`src/rtl/div_issue_ctrl.sv`:
```
// Issue/sequencer for a shared radix-2 restoring divider: picks the oldest ready
// DIV/DIVU/REM/REMU reservation-station entry, iterates XLEN steps, hands the result to the CDB.
module div_issue_ctrl #(
  parameter int NUM_RS = 4,
  parameter int ROB_W  = 6,
  parameter int XLEN   = 32
) (
  input  logic                     clk,
  input  logic                     rst_n,
  input  logic                     flush,
  input  logic [ROB_W-1:0]         rob_head,
  input  logic [NUM_RS-1:0]        rs_ready,
  input  logic [NUM_RS*ROB_W-1:0]  rs_rob,
  input  logic [NUM_RS*2-1:0]      rs_op,
  input  logic [NUM_RS*XLEN-1:0]   rs_a,
  input  logic [NUM_RS*XLEN-1:0]   rs_b,
  output logic [NUM_RS-1:0]        rs_clear,
  output logic                     busy,
  output logic                     res_valid,
  output logic [ROB_W-1:0]         res_rob,
  output logic [XLEN-1:0]          res_data,
  input  logic                     res_ack,
  output logic [1:0]               dbg_state
);

  localparam int CNT_W = $clog2(XLEN);
  localparam int SEL_W = (NUM_RS > 1) ? $clog2(NUM_RS) : 1;

  typedef enum logic [1:0] {
    IDLE = 2'd0,
    RUN  = 2'd1,
    DONE = 2'd2
  } state_e;

  state_e            state_q, state_d;
  logic [CNT_W-1:0]  cnt_q, cnt_d;
  logic [ROB_W-1:0]  rob_q, rob_d;
  logic [XLEN-1:0]   rem_q, rem_d;
  logic [XLEN-1:0]   quo_q, quo_d;
  logic [XLEN-1:0]   bmag_q, bmag_d;
  logic              is_rem_q, is_rem_d;
  logic              neg_quo_q, neg_quo_d;
  logic              neg_rem_q, neg_rem_d;
  logic [XLEN-1:0]   res_data_q, res_data_d;

  // Oldest-first pick: age is distance from the ROB head modulo 2^ROB_W, so the
  // subtraction wraps naturally; strict '<' keeps the lowest index on ties.
  logic              found;
  logic [SEL_W-1:0]  sel;
  logic [ROB_W-1:0]  best_age;

  always_comb begin
    logic [ROB_W-1:0] age;
    found    = 1'b0;
    sel      = '0;
    best_age = '0;
    age      = '0;
    for (int i = 0; i < NUM_RS; i++) begin
      age = rs_rob[i*ROB_W +: ROB_W] - rob_head;
      if (rs_ready[i] && (!found || (age < best_age))) begin
        found    = 1'b1;
        sel      = SEL_W'(i);
        best_age = age;
      end
    end
  end

  logic [1:0]       sel_op;
  logic [ROB_W-1:0] sel_rob;
  logic [XLEN-1:0]  sel_a, sel_b, a_mag, b_mag;
  logic             sel_signed, sel_is_rem, a_neg, b_neg, div_by_zero, ovf, accept;

  assign sel_op      = rs_op[int'(sel)*2 +: 2];
  assign sel_rob     = rs_rob[int'(sel)*ROB_W +: ROB_W];
  assign sel_a       = rs_a[int'(sel)*XLEN +: XLEN];
  assign sel_b       = rs_b[int'(sel)*XLEN +: XLEN];
  assign sel_signed  = ~sel_op[0];
  assign sel_is_rem  = sel_op[1];
  assign a_neg       = sel_signed & sel_a[XLEN-1];
  assign b_neg       = sel_signed & sel_b[XLEN-1];
  assign a_mag       = a_neg ? (~sel_a + 1'b1) : sel_a;
  assign b_mag       = b_neg ? (~sel_b + 1'b1) : sel_b;
  assign div_by_zero = (sel_b == '0);
  assign ovf         = sel_signed && (sel_a == {1'b1, {(XLEN-1){1'b0}}}) && (sel_b == '1);
  assign accept      = (state_q == IDLE) && !flush && found;

  // One restoring step: shift in the next dividend bit, trial-subtract the divisor.
  logic [XLEN:0]   rem_shift, rem_diff;
  logic            q_bit;
  logic [XLEN-1:0] rem_next, quo_next;

  assign rem_shift = {rem_q, quo_q[XLEN-1]};
  assign rem_diff  = rem_shift - {1'b0, bmag_q};
  assign q_bit     = ~rem_diff[XLEN];
  assign rem_next  = q_bit ? rem_diff[XLEN-1:0] : rem_shift[XLEN-1:0];
  assign quo_next  = {quo_q[XLEN-2:0], q_bit};

  always_comb begin
    state_d    = state_q;
    cnt_d      = cnt_q;
    rob_d      = rob_q;
    rem_d      = rem_q;
    quo_d      = quo_q;
    bmag_d     = bmag_q;
    is_rem_d   = is_rem_q;
    neg_quo_d  = neg_quo_q;
    neg_rem_d  = neg_rem_q;
    res_data_d = res_data_q;
    case (state_q)
      IDLE: begin
        if (accept) begin
          rob_d    = sel_rob;
          is_rem_d = sel_is_rem;
          if (div_by_zero) begin
            res_data_d = sel_is_rem ? sel_a : '1;
            state_d    = DONE;
          end else if (ovf) begin
            res_data_d = sel_is_rem ? '0 : sel_a;
            state_d    = DONE;
          end else begin
            quo_d     = a_mag;
            bmag_d    = b_mag;
            rem_d     = '0;
            cnt_d     = '0;
            neg_quo_d = a_neg ^ b_neg;
            neg_rem_d = a_neg;
            state_d   = RUN;
          end
        end
      end
      RUN: begin
        rem_d = rem_next;
        quo_d = quo_next;
        cnt_d = cnt_q + 1'b1;
        if (cnt_q == CNT_W'(XLEN-1)) begin
          if (is_rem_q) res_data_d = neg_rem_q ? (~rem_next + 1'b1) : rem_next;
          else          res_data_d = neg_quo_q ? (~quo_next + 1'b1) : quo_next;
          state_d = DONE;
        end
      end
      DONE: begin
        if (res_ack) state_d = IDLE;
      end
      default: state_d = IDLE;
    endcase
    if (flush) state_d = IDLE;
  end

  always_ff @(posedge clk or negedge rst_n) begin
    if (!rst_n) begin
      state_q    <= IDLE;
      cnt_q      <= '0;
      rob_q      <= '0;
      rem_q      <= '0;
      quo_q      <= '0;
      bmag_q     <= '0;
      is_rem_q   <= 1'b0;
      neg_quo_q  <= 1'b0;
      neg_rem_q  <= 1'b0;
      res_data_q <= '0;
    end else begin
      state_q    <= state_d;
      cnt_q      <= cnt_d;
      rob_q      <= rob_d;
      rem_q      <= rem_d;
      quo_q      <= quo_d;
      bmag_q     <= bmag_d;
      is_rem_q   <= is_rem_d;
      neg_quo_q  <= neg_quo_d;
      neg_rem_q  <= neg_rem_d;
      res_data_q <= res_data_d;
    end
  end

  // CDB handshake: res_valid stays high with res_rob/res_data frozen until a cycle
  // with res_ack high; the transfer happens in that cycle and valid drops next cycle.
  assign rs_clear  = accept ? (NUM_RS'(1) << sel) : '0;
  assign busy      = (state_q != IDLE);
  assign res_valid = (state_q == DONE);
  assign res_rob   = rob_q;
  assign res_data  = res_data_q;
  assign dbg_state = state_q;

endmodule
```
`config.mk`:
```
export PLATFORM = asap7
export DESIGN_NAME = div_issue_ctrl
export DESIGN_NICKNAME = d
export VERILOG_FILES = /design/src/rtl/div_issue_ctrl.sv
export SDC_FILE = /design/constraint.sdc
export NUM_CORES = 1
export LEC_CHECK = 0
export BUFFER_PORTS_ARGS = -buffer_cell BUFx4_ASAP7_75t_R
export CORE_ASPECT_RATIO = 0.8
export CORE_UTILIZATION = 40
export CORNER = WC
export DETAILED_ROUTE_END_ITERATION = 8
export GPL_TIMING_DRIVEN = 0
export PLACE_DENSITY = 0.58
export SLEW_MARGIN = 20
export SYNTH_ARGS = -nofsm -noshare
export SYNTH_HDL_FRONTEND = slang
export SYNTH_SLANG_ARGS = --single-unit
```
`constraint.sdc`:
```
# times in ps, capacitances in fF
create_clock -name clk -period 5330 [get_ports clk]
set_clock_uncertainty 15 [all_clocks]
set_input_delay 1066 -clock clk [delete_from_list [all_inputs] [get_ports clk]]
set_output_delay 1066 -clock clk [all_outputs]
set_load 10 [all_outputs]
```
`asap7_excerpts/config.mk`:
```
# Some lines of asap7/config.mk
# A value set with ?= is a default, which the design's own settings replace.
export DONT_USE_CELLS          = *x1p*_ASAP7* *xp*_ASAP7*
export DONT_USE_CELLS          += SDF* ICG*
export IO_PLACER_H             ?= M4
export IO_PLACER_V             ?= M5
export MIN_ROUTING_LAYER       ?= M2
export MIN_CLK_ROUTING_LAYER   ?= M4
export MAX_ROUTING_LAYER       ?= M7
```
`asap7_excerpts/tech.lef`:
```
# Some lines of asap7/lef/asap7_tech_1x_201209.lef
LAYER M2
  TYPE ROUTING ;
  DIRECTION HORIZONTAL ;
  WIDTH 0.018 ;
  PITCH 0.045 0.036 ;
END M2
LAYER M3
  TYPE ROUTING ;
  DIRECTION VERTICAL ;
  PITCH 0.036 ;
  WIDTH 0.018 ;
END M3
LAYER M4
  TYPE ROUTING ;
  DIRECTION HORIZONTAL ;
  PITCH 0.048 ;
  WIDTH 0.024 ;
END M4
LAYER M5
  TYPE ROUTING ;
  DIRECTION VERTICAL ;
  PITCH 0.048 ;
  WIDTH 0.024 ;
END M5
LAYER M6
  TYPE ROUTING ;
  DIRECTION HORIZONTAL ;
  PITCH 0.064 ;
  WIDTH 0.032 ;
END M6
LAYER M7
  TYPE ROUTING ;
  DIRECTION VERTICAL ;
  PITCH 0.064 ;
  WIDTH 0.032 ;
  TYPE ROUTING ;
  DIRECTION VERTICAL ;
END M7
# Some lines of asap7/lef/asap7sc7p5t_28_R_1x_220121a.lef
SITE asap7sc7p5t
  CLASS CORE ;
  SIZE 0.054 BY 0.270 ;
END asap7sc7p5t
```
`asap7_excerpts/setRC.tcl`:
```
# Some lines of asap7/setRC.tcl
# Resistance in kohm and capacitance in fF, per um of wire. Final timing uses extracted values instead.
set_layer_rc -layer M2 -resistance 4.62311E-02 -capacitance 1.84542E-01
set_layer_rc -layer M3 -resistance 3.63251E-02 -capacitance 1.53955E-01
set_layer_rc -layer M4 -resistance 2.03083E-02 -capacitance 1.89434E-01
set_layer_rc -layer M5 -resistance 1.93005E-02 -capacitance 1.71593E-01
set_layer_rc -layer M6 -resistance 1.18619E-02 -capacitance 1.76146E-01
set_layer_rc -layer M7 -resistance 1.25311E-02 -capacitance 1.47030E-01
set_wire_rc -signal -resistance 3.23151E-02 -capacitance 1.73323E-01
set_wire_rc -clock -resistance 5.13971E-02 -capacitance 1.44549E-01
```
`asap7_excerpts/cells.lib`:
```
/* An excerpt, not the whole library; the values are those that the flow read. It holds, for a
   selection of cell families, the type with the most total area after synthesis. It also covers
   part of the worst setup path after synthesis. Delay tables are given for some arcs of that path.
   Of an arc's conditions, only those that set its delay on the path are kept. Further tables are
   examples, with their first few index points only. All files have the units and conditions of the
   first. Other cells, attributes and tables are omitted. */
/* asap7/lib/NLDM/asap7sc7p5t_INVBUF_RVT_SS_nldm_220122.lib.gz */
library (asap7sc7p5t_INVBUF_RVT_SS_nldm_211120) {
  delay_model : table_lookup;
  capacitive_load_unit (1,ff);
  leakage_power_unit : "1pW";
  time_unit : "1ps";
  voltage_unit : "1V";
  nom_temperature : 100;
  nom_voltage : 0.63;
  operating_conditions (PVT_0P63V_100C) {
    process : 1;
    temperature : 100;
    voltage : 0.63;
  }
  lu_table_template (delay_template_7x7_x1) {
    variable_1 : input_net_transition;
    variable_2 : total_output_net_capacitance;
  }
  cell (BUFx6f_ASAP7_75t_R) {
    area : 0.1458;
    pin (Y) {
      direction : output;
      function : "A";
      timing () {
        related_pin : "A";
        timing_sense : positive_unate;
        timing_type : combinational;
        cell_fall (delay_template_7x7_x1) {
          index_1 ("5, 10, 20, 40, 80, 160, 320");
          index_2 ("2.88, 5.76, 11.52, 23.04, 46.08, 92.16, 184.32");
          values ( \
            "23.4347, 26.8166, 32.4494, 42.4492, 61.4884, 99.0754, 174.014", \
            "25.3251, 28.6431, 34.2268, 44.2316, 63.2571, 100.827, 175.808", \
            "28.8082, 32.1925, 37.8381, 47.8333, 66.8814, 104.484, 179.415", \
            "35.6888, 39.0962, 44.7122, 54.6717, 73.7153, 111.175, 186.126", \
            "45.8207, 49.4843, 55.4354, 65.6246, 84.6795, 122.125, 197.015", \
            "59.1864, 63.2342, 69.599, 80.1976, 99.4632, 136.81, 211.456", \
            "76.2117, 80.7925, 87.8708, 99.0524, 118.571, 156.154, 230.7" \
          );
        }
      }
    }
    pin (A) {
      direction : input;
      capacitance : 1.11924;
    }
  }
}
/* asap7/lib/NLDM/asap7sc7p5t_OA_RVT_SS_nldm_211120.lib.gz */
library (asap7sc7p5t_OA_RVT_SS_nldm_211120) {
  lu_table_template (delay_template_7x7_x1) {
    variable_1 : input_net_transition;
    variable_2 : total_output_net_capacitance;
  }
  cell (OA211x2_ASAP7_75t_R) {
    area : 0.11664;
    pin (Y) {
      direction : output;
      function : "(A1 * B * C) + (A2 * B * C)";
      timing () {
        related_pin : "A1";
        timing_sense : positive_unate;
        timing_type : combinational;
        cell_fall (delay_template_7x7_x1) {
          index_1 ("5, 10, 20, 40, 80, 160, 320");
          index_2 ("1.44, 2.88, 5.76, 11.52, 23.04, 46.08, 92.16");
          values ( \
            "48.7493, 54.8439, 64.547, 80.7502, 109.99, 166.318, 278.167", \
            "49.9649, 56.0692, 65.7736, 81.9416, 111.195, 167.538, 279.357", \
            "52.2261, 58.3237, 67.9616, 84.1614, 113.373, 169.702, 281.57", \
            "56.8861, 62.9885, 72.6912, 88.8438, 118.083, 174.419, 286.267", \
            "65.9658, 72.1268, 81.8807, 97.9023, 127.023, 183.384, 295.138", \
            "79.7234, 86.2773, 96.5354, 113.163, 142.785, 199.203, 310.913", \
            "99.7409, 106.917, 117.877, 135.451, 165.633, 221.99, 334.234" \
          );
        }
      }
    }
    pin (A1) {
      direction : input;
      capacitance : 0.452518;
    }
    pin (A2) {
      direction : input;
      capacitance : 0.481403;
    }
    pin (B) {
      direction : input;
      capacitance : 0.364942;
    }
    pin (C) {
      direction : input;
      capacitance : 0.375156;
    }
  }
  cell (OA21x2_ASAP7_75t_R) {
    area : 0.10206;
    leakage_power () {
      value : 2495.68;
    }
    pin (Y) {
      direction : output;
      function : "(A1 * B) + (A2 * B)";
    }
    pin (A1) {
      direction : input;
      capacitance : 0.513005;
    }
    pin (A2) {
      direction : input;
      capacitance : 0.542924;
    }
    pin (B) {
      direction : input;
      capacitance : 0.531608;
    }
  }
}
/* asap7/lib/NLDM/asap7sc7p5t_SEQ_RVT_SS_nldm_220123.lib */
library (asap7sc7p5t_SEQ_RVT_SS_nldm_220123) {
  power_lut_template (passive_power_template_7x1) {
    variable_1 : input_transition_time;
  }
  cell (DFFASRHQNx1_ASAP7_75t_R) {
    area : 0.37908;
    leakage_power () {
      value : 4004.39;
    }
    pin (QN) {
      direction : output;
      function : "IQN";
    }
    pin (CLK) {
      direction : input;
      capacitance : 0.433982;
      internal_power () {
        when : "(!D * !RESETN * !SETN * !QN)";
        rise_power (passive_power_template_7x1) {
          index_1 ("5, 10");
          values ( \
            "0.212268, 0.210696" \
          );
        }
      }
    }
    pin (D) {
      direction : input;
      capacitance : 0.527811;
    }
    pin (RESETN) {
      direction : input;
      capacitance : 0.704025;
    }
    pin (SETN) {
      direction : input;
      capacitance : 1.02641;
    }
    ff (IQN,IQNN) {
      clear : "!SETN";
      clocked_on : "CLK";
      next_state : "!D";
      preset : "!RESETN";
    }
  }
}
/* asap7/lib/NLDM/asap7sc7p5t_SIMPLE_RVT_SS_nldm_211120.lib.gz */
library (asap7sc7p5t_SIMPLE_RVT_SS_nldm_211120) {
  lu_table_template (delay_template_7x7_x1) {
    variable_1 : input_net_transition;
    variable_2 : total_output_net_capacitance;
  }
  power_lut_template (power_template_7x7_x1) {
    variable_1 : input_transition_time;
    variable_2 : total_output_net_capacitance;
  }
  cell (MAJx2_ASAP7_75t_R) {
    area : 0.13122;
    pin (Y) {
      direction : output;
      function : "(A * B) + (A * C) + (B * C)";
      timing () {
        related_pin : "C";
        timing_sense : positive_unate;
        timing_type : combinational;
        when : "(!A * B)";
        cell_fall (delay_template_7x7_x1) {
          index_1 ("5, 10, 20, 40, 80, 160, 320");
          index_2 ("1.44, 2.88, 5.76, 11.52, 23.04, 46.08, 92.16");
          values ( \
            "40.892, 46.3358, 55.2101, 70.5393, 99.1305, 155.212, 266.898", \
            "42.5983, 48.054, 56.9269, 72.2497, 100.85, 156.93, 268.613", \
            "45.5792, 51.0205, 59.9099, 75.2304, 103.833, 159.921, 271.606", \
            "50.9122, 56.3438, 65.2047, 80.5372, 109.147, 165.239, 276.917", \
            "59.708, 65.3224, 74.3325, 89.5988, 118.186, 174.247, 285.928", \
            "71.9974, 77.8851, 87.4384, 103.326, 132.225, 188.419, 300.038", \
            "87.7974, 94.3095, 104.759, 121.036, 150.263, 206.916, 318.54" \
          );
        }
      }
    }
    pin (A) {
      direction : input;
      capacitance : 0.55588;
    }
    pin (B) {
      direction : input;
      capacitance : 1.04623;
    }
    pin (C) {
      direction : input;
      capacitance : 0.882621;
    }
  }
  cell (XNOR2x2_ASAP7_75t_R) {
    area : 0.16038;
    leakage_power () {
      value : 3279.96;
    }
    pin (Y) {
      direction : output;
      function : "(A * B) + (!A * !B)";
      internal_power () {
        related_pin : "B";
        when : "!A";
        rise_power (power_template_7x7_x1) {
          index_1 ("5, 10");
          index_2 ("1.44, 2.88, 5.76");
          values ( \
            "0.379542, 0.384957, 0.390199", \
            "0.376069, 0.38137, 0.386632" \
          );
        }
      }
    }
    pin (A) {
      direction : input;
      capacitance : 0.902191;
    }
    pin (B) {
      direction : input;
      capacitance : 0.858791;
    }
  }
}
```
# == The excerpt's cells in the synthesized netlist ==
# synth_cells_by_type
lib_cell,count,area_um2
DFFASRHQNx1,144,54.588
XNOR2x2,146,23.415
OA21x2,191,19.493
OA211x2,134,15.630
MAJx2,40,5.249
BUFx6f,13,1.895
types not in the excerpt (44),1843,174.056
all cells,2511,294.326

# == Slew, load and delay along the worst setup path after synthesis ==
# No wires, ideal clock.
# synth_launch
path_type,input-to-output
port_arrival_ps,1066.0
# synth_path_arcs
lib_cell,arc,edge_in_out,in_slew_ps,output_load_fF,arc_delay_ps
BUFx2,A to Y,rise to rise,0.0,6.69,40.6
NAND2x1,A to Y,rise to fall,52.8,1.40,24.2
FAx1,CI to CON,fall to rise,23.3,2.27,53.4
FAx1,CI to CON,rise to fall,96.4,1.65,56.3
FAx1,CON to SN,fall to rise,65.8,1.44,42.7
INVx1,A to Y,rise to fall,92.3,2.38,42.2
NAND2x1,B to Y,fall to rise,45.3,0.82,25.0
AOI221x1,C to Y,rise to fall,27.8,0.47,20.0
OR5x1,E to Y,fall to fall,53.4,0.46,76.0
OA31x2,B1 to Y,fall to fall,23.3,0.78,44.1
OA221x2,B1 to Y,fall to fall,17.3,3.95,60.4
OA211x2,A2 to Y,fall to fall,34.0,0.53,52.7
AO21x1,B to Y,fall to fall,19.8,0.88,35.9
MAJx2,C to Y,fall to fall,17.5,0.45,41.1
OA211x2,A1 to Y,fall to fall,14.7,1.12,49.7
BUFx6f,A to Y,fall to fall,22.9,4.77,32.0
OAI21x1,A2 to Y,fall to rise,15.5,7.25,59.3
AOI211x1,A2 to Y,rise to fall,117.0,0.47,47.1
OR5x1,E to Y,fall to fall,48.4,1.41,84.7
AOI21x1,A2 to Y,fall to rise,34.0,4.44,46.1
BUFx6f,A to Y,rise to rise,74.3,6.63,45.6
OA21x2,A1 to Y,rise to rise,23.9,1.92,38.4
BUFx2,A to Y,rise to rise,22.6,5.49,44.8
BUFx2,A to Y,rise to rise,44.4,5.20,51.0
AND4x1,D to Y,rise to rise,42.9,10.00,114.7
# synth_path_end
arrival_ps,2293.7
t_required_ps,4249.0
slack_ps,1955.3

==> out/metrics.yaml <==
worst_setup_path:
  cp-start-kind: "primary input"
  cp-end-kind: "primary output"
  crit_type: "in2out"
  cp.required_ps: 4249
  r2r_slack_ps: 3864
  cp_max_fo: 10
  cp.arrival_ps: 2527
min_path:
  min_path_type: "reg2reg"
logic_synthesis:
  synth_most_common_cell: "INVx1"
  avgSynthCellArea_um2: 0.117
  yosys-top-cells-count: "INVx1 (235), OA21x2 (191), BUFx2 (185)"
  synth-seq-cells: 144
  yosysTopAreaCell: "DFFASRHQNx1"
  synth_ff_type: "DFFASRHQNx1"
  synthArstFlopShare: 1.00
  ys.warnings.count: 1
  synth_area_um2: 294
  ys_seq_area_frac: 0.185
  yosys.cell_types.count: 50
  post-synth-top-area-fraction: 0.185
  synth.area.top_cells: "DFFASRHQNx1 (19%), XNOR2x2 (8.0%), OA21x2 (6.6%)"
  postSynthCellCount: 2511
final_layout:
  areaGrowthSynthToFinish_pct: 19.3
  fin_cells: 3255
  multi_input_area_um2: 211
  fill_cells: 3981
  regArea_um2: 54.6
  insertedDiodeCount: 0
  drive_above_1_share: 0.453
  fin_nets: 3333
detailed_routing:
  antenna_left: 0
  post_drt_wl_per_cell_um: 3.38
  route.m3.wl_mm: 4.87
  drc_errors: 0
  route.vias.total: 27500
  vias_per_cell: 8.45
  wl_m4_mm: 1.76
  drt-m2-wl_mm: 4.05
  drt-total-wl_mm: 11.0
  drt_iter0_markers: 808
  firstDrtPassIters: 4
global_route:
  grt_first_pass_wirelength_mm: 15.5
  busiest_layer: "M2"
  grt_pass1_vias: 23900
  grt_max_degree: 63
  grt_use_total: 0.152
  grt_use_m3: 0.281
  gr-total-overflow: 0
  grt_util_m2: 0.350
  grt_use_m4: 0.0808
sta:
  final_max_slew_viol_count: 0
  fmaxAchievable_ghz: 0.277
  finalHoldWorstSlack_ps: 70.6
  finalSetupViolCount: 0
  max_slew_margin: 0.378
  finalCritPeriodShare: 0.677
  fin_crit_ps: 3608
  setup_tns_ps: 0
  final_hold_viol_count: 0
  grt_setup_unrepaired: "false"
  worst_slew_pin_slew_ps: 199
floorplanning:
  start_util: 0.404
  core_um2: 728
  die_w_um: 32.3
  rows: 89
  boundaryPins: 348
  die_area_um2: 849
  die_h_um: 26.3
clock_network:
  root_buffer: "BUFx8"
  htreeDepth: 4
  cts_hold_buf: 0
  cts_tree: "built"
  clockBufferDepth: 2
  cts_setup_buffers: 0
  cts_resized: 0
  cts_buffers: 17
  numClockSinks: 144
  clk_latency_ps: 122
  clk_pin_slew_ps: 22
place:
  gp_congestion: 0.651
  io_buffer_count: 342
  dp_hpwl_mm: 9.27
  place_inst: 3221
pwr:
  power.density_nw_per_um2: 874
  p_leak_nw: 4060
  ir_worst_vdd_mv: 0.371
  fin_total_pwr_w: 0.000307
run_status:
  outcome: "finished clean"
run:
  cap_violations: 0
## cell families (layout without fill, tap and decap cells)
family                   after synthesis  count (layout)  share of synthesized area
other                                  1             144                   0.000149
adder cells (fa/ha/maj)               52              52                     0.0262
AO/OA/AOI/OAI                        816             816                      0.323
buffers and inverters                463             841                     0.0965
flip-flops                           144             144                      0.185
XOR/XNOR                             197             197                      0.108
AND/OR/NAND/NOR                      838             838                      0.261
## worst max-delay path: stages
cell	delay (ps)
BUFx4	38
INVx1	28
NAND2x1	24
FAx1	57
FAx1	120
INVx1	53
NAND2x1	29
AOI221x1	23
OR5x1	81
OA31x2	47
OA221x2	65
NOR2x2	44
OAI21x1	39
MAJx2	57
OA211x2	50
BUFx6f	33
OAI21x1	74
AOI211x1	61
OR5x1	88
AOI21x1	53
BUFx6f	52
OA21x2	53
BUFx2	63
BUFx2	68
AND4x1	74
BUFx4	67
## final cells by class
class,count,share of cell area
Multi-Input combinational cell,1903,0.602
Sequential cell,144,0.155
Timing Repair Buffer,346,0.103
Buffer,225,0.0511
Inverter,238,0.0298
Tap cell,223,0.0185
Tie cell,144,0.0179
Clock buffer,17,0.0151
Clock inverter,15,0.00789
## placed cells by master, fill, tap and decap left out, drive strengths merged, types with 12 or more instances in the layout
master / n
FA: 12
AO221: 63
AND4: 50
OAI21: 99
MAJ: 40
BUF: 588
AND3: 98
AO32: 27
NOR2: 153
XOR2: 47
OR4: 14
OA21: 191
AO21: 192
XNOR2: 150
AOI21: 29
AO31: 16
OR3: 161
OA211: 134
NAND2: 163
DFFASRHQN: 144
INV: 248
AND2: 107
AND5: 22
AOI221: 21
OR2: 45
TIEHI: 144
## report_power, final
part | switching [W] | internal, W | leakage, nW
registers | 0.0000108 | 0.0000370 | 336
logic | 0.000117 | 0.000106 | 3580
clock network | 0.0000140 | 0.0000185 | 148
total | 0.000142 | 0.000161 | 4060
## per-layer routing
layer  vias up  part of all wire
M4         268              0.16
M7           -                 0
M2       15100              0.37
M6           0           0.00091
M1        9690                 -
M3        2451              0.44
M5           4             0.030
## sequential cells by signal, indices dropped and copies added (netlist names)
signal	cells
bmag_q	32
quo_q	32
rem_q	32
res_data	32
res_rob	6
cnt_q	5
dbg_state	2
is_rem_q	1
neg_quo_q	1
neg_rem_q	1
## final timing paths
check,from,end,depth (start not counted)
max,rs_rob[6],rs_clear[3],26
min,res_rob[0],res_rob[0],1
max reg2reg,bmag_q[0],res_data[30],25
min reg2reg,res_rob[0],res_rob[0],1
max in group asynchronous,rst_n,res_data[18],2
min in group asynchronous,rst_n,bmag_q[9],1
## per-stage QoR
stage,util,cell area [µm²],worst slack (ps)
global placement,0.470,342,1761
global route,0.482,351,1687
floorplan,-,301,1955
detailed placement,0.471,343,1753
CTS,0.482,351,1749
finish,0.482,351,1722
No activity file was read; power rests on OpenSTA's default activity.
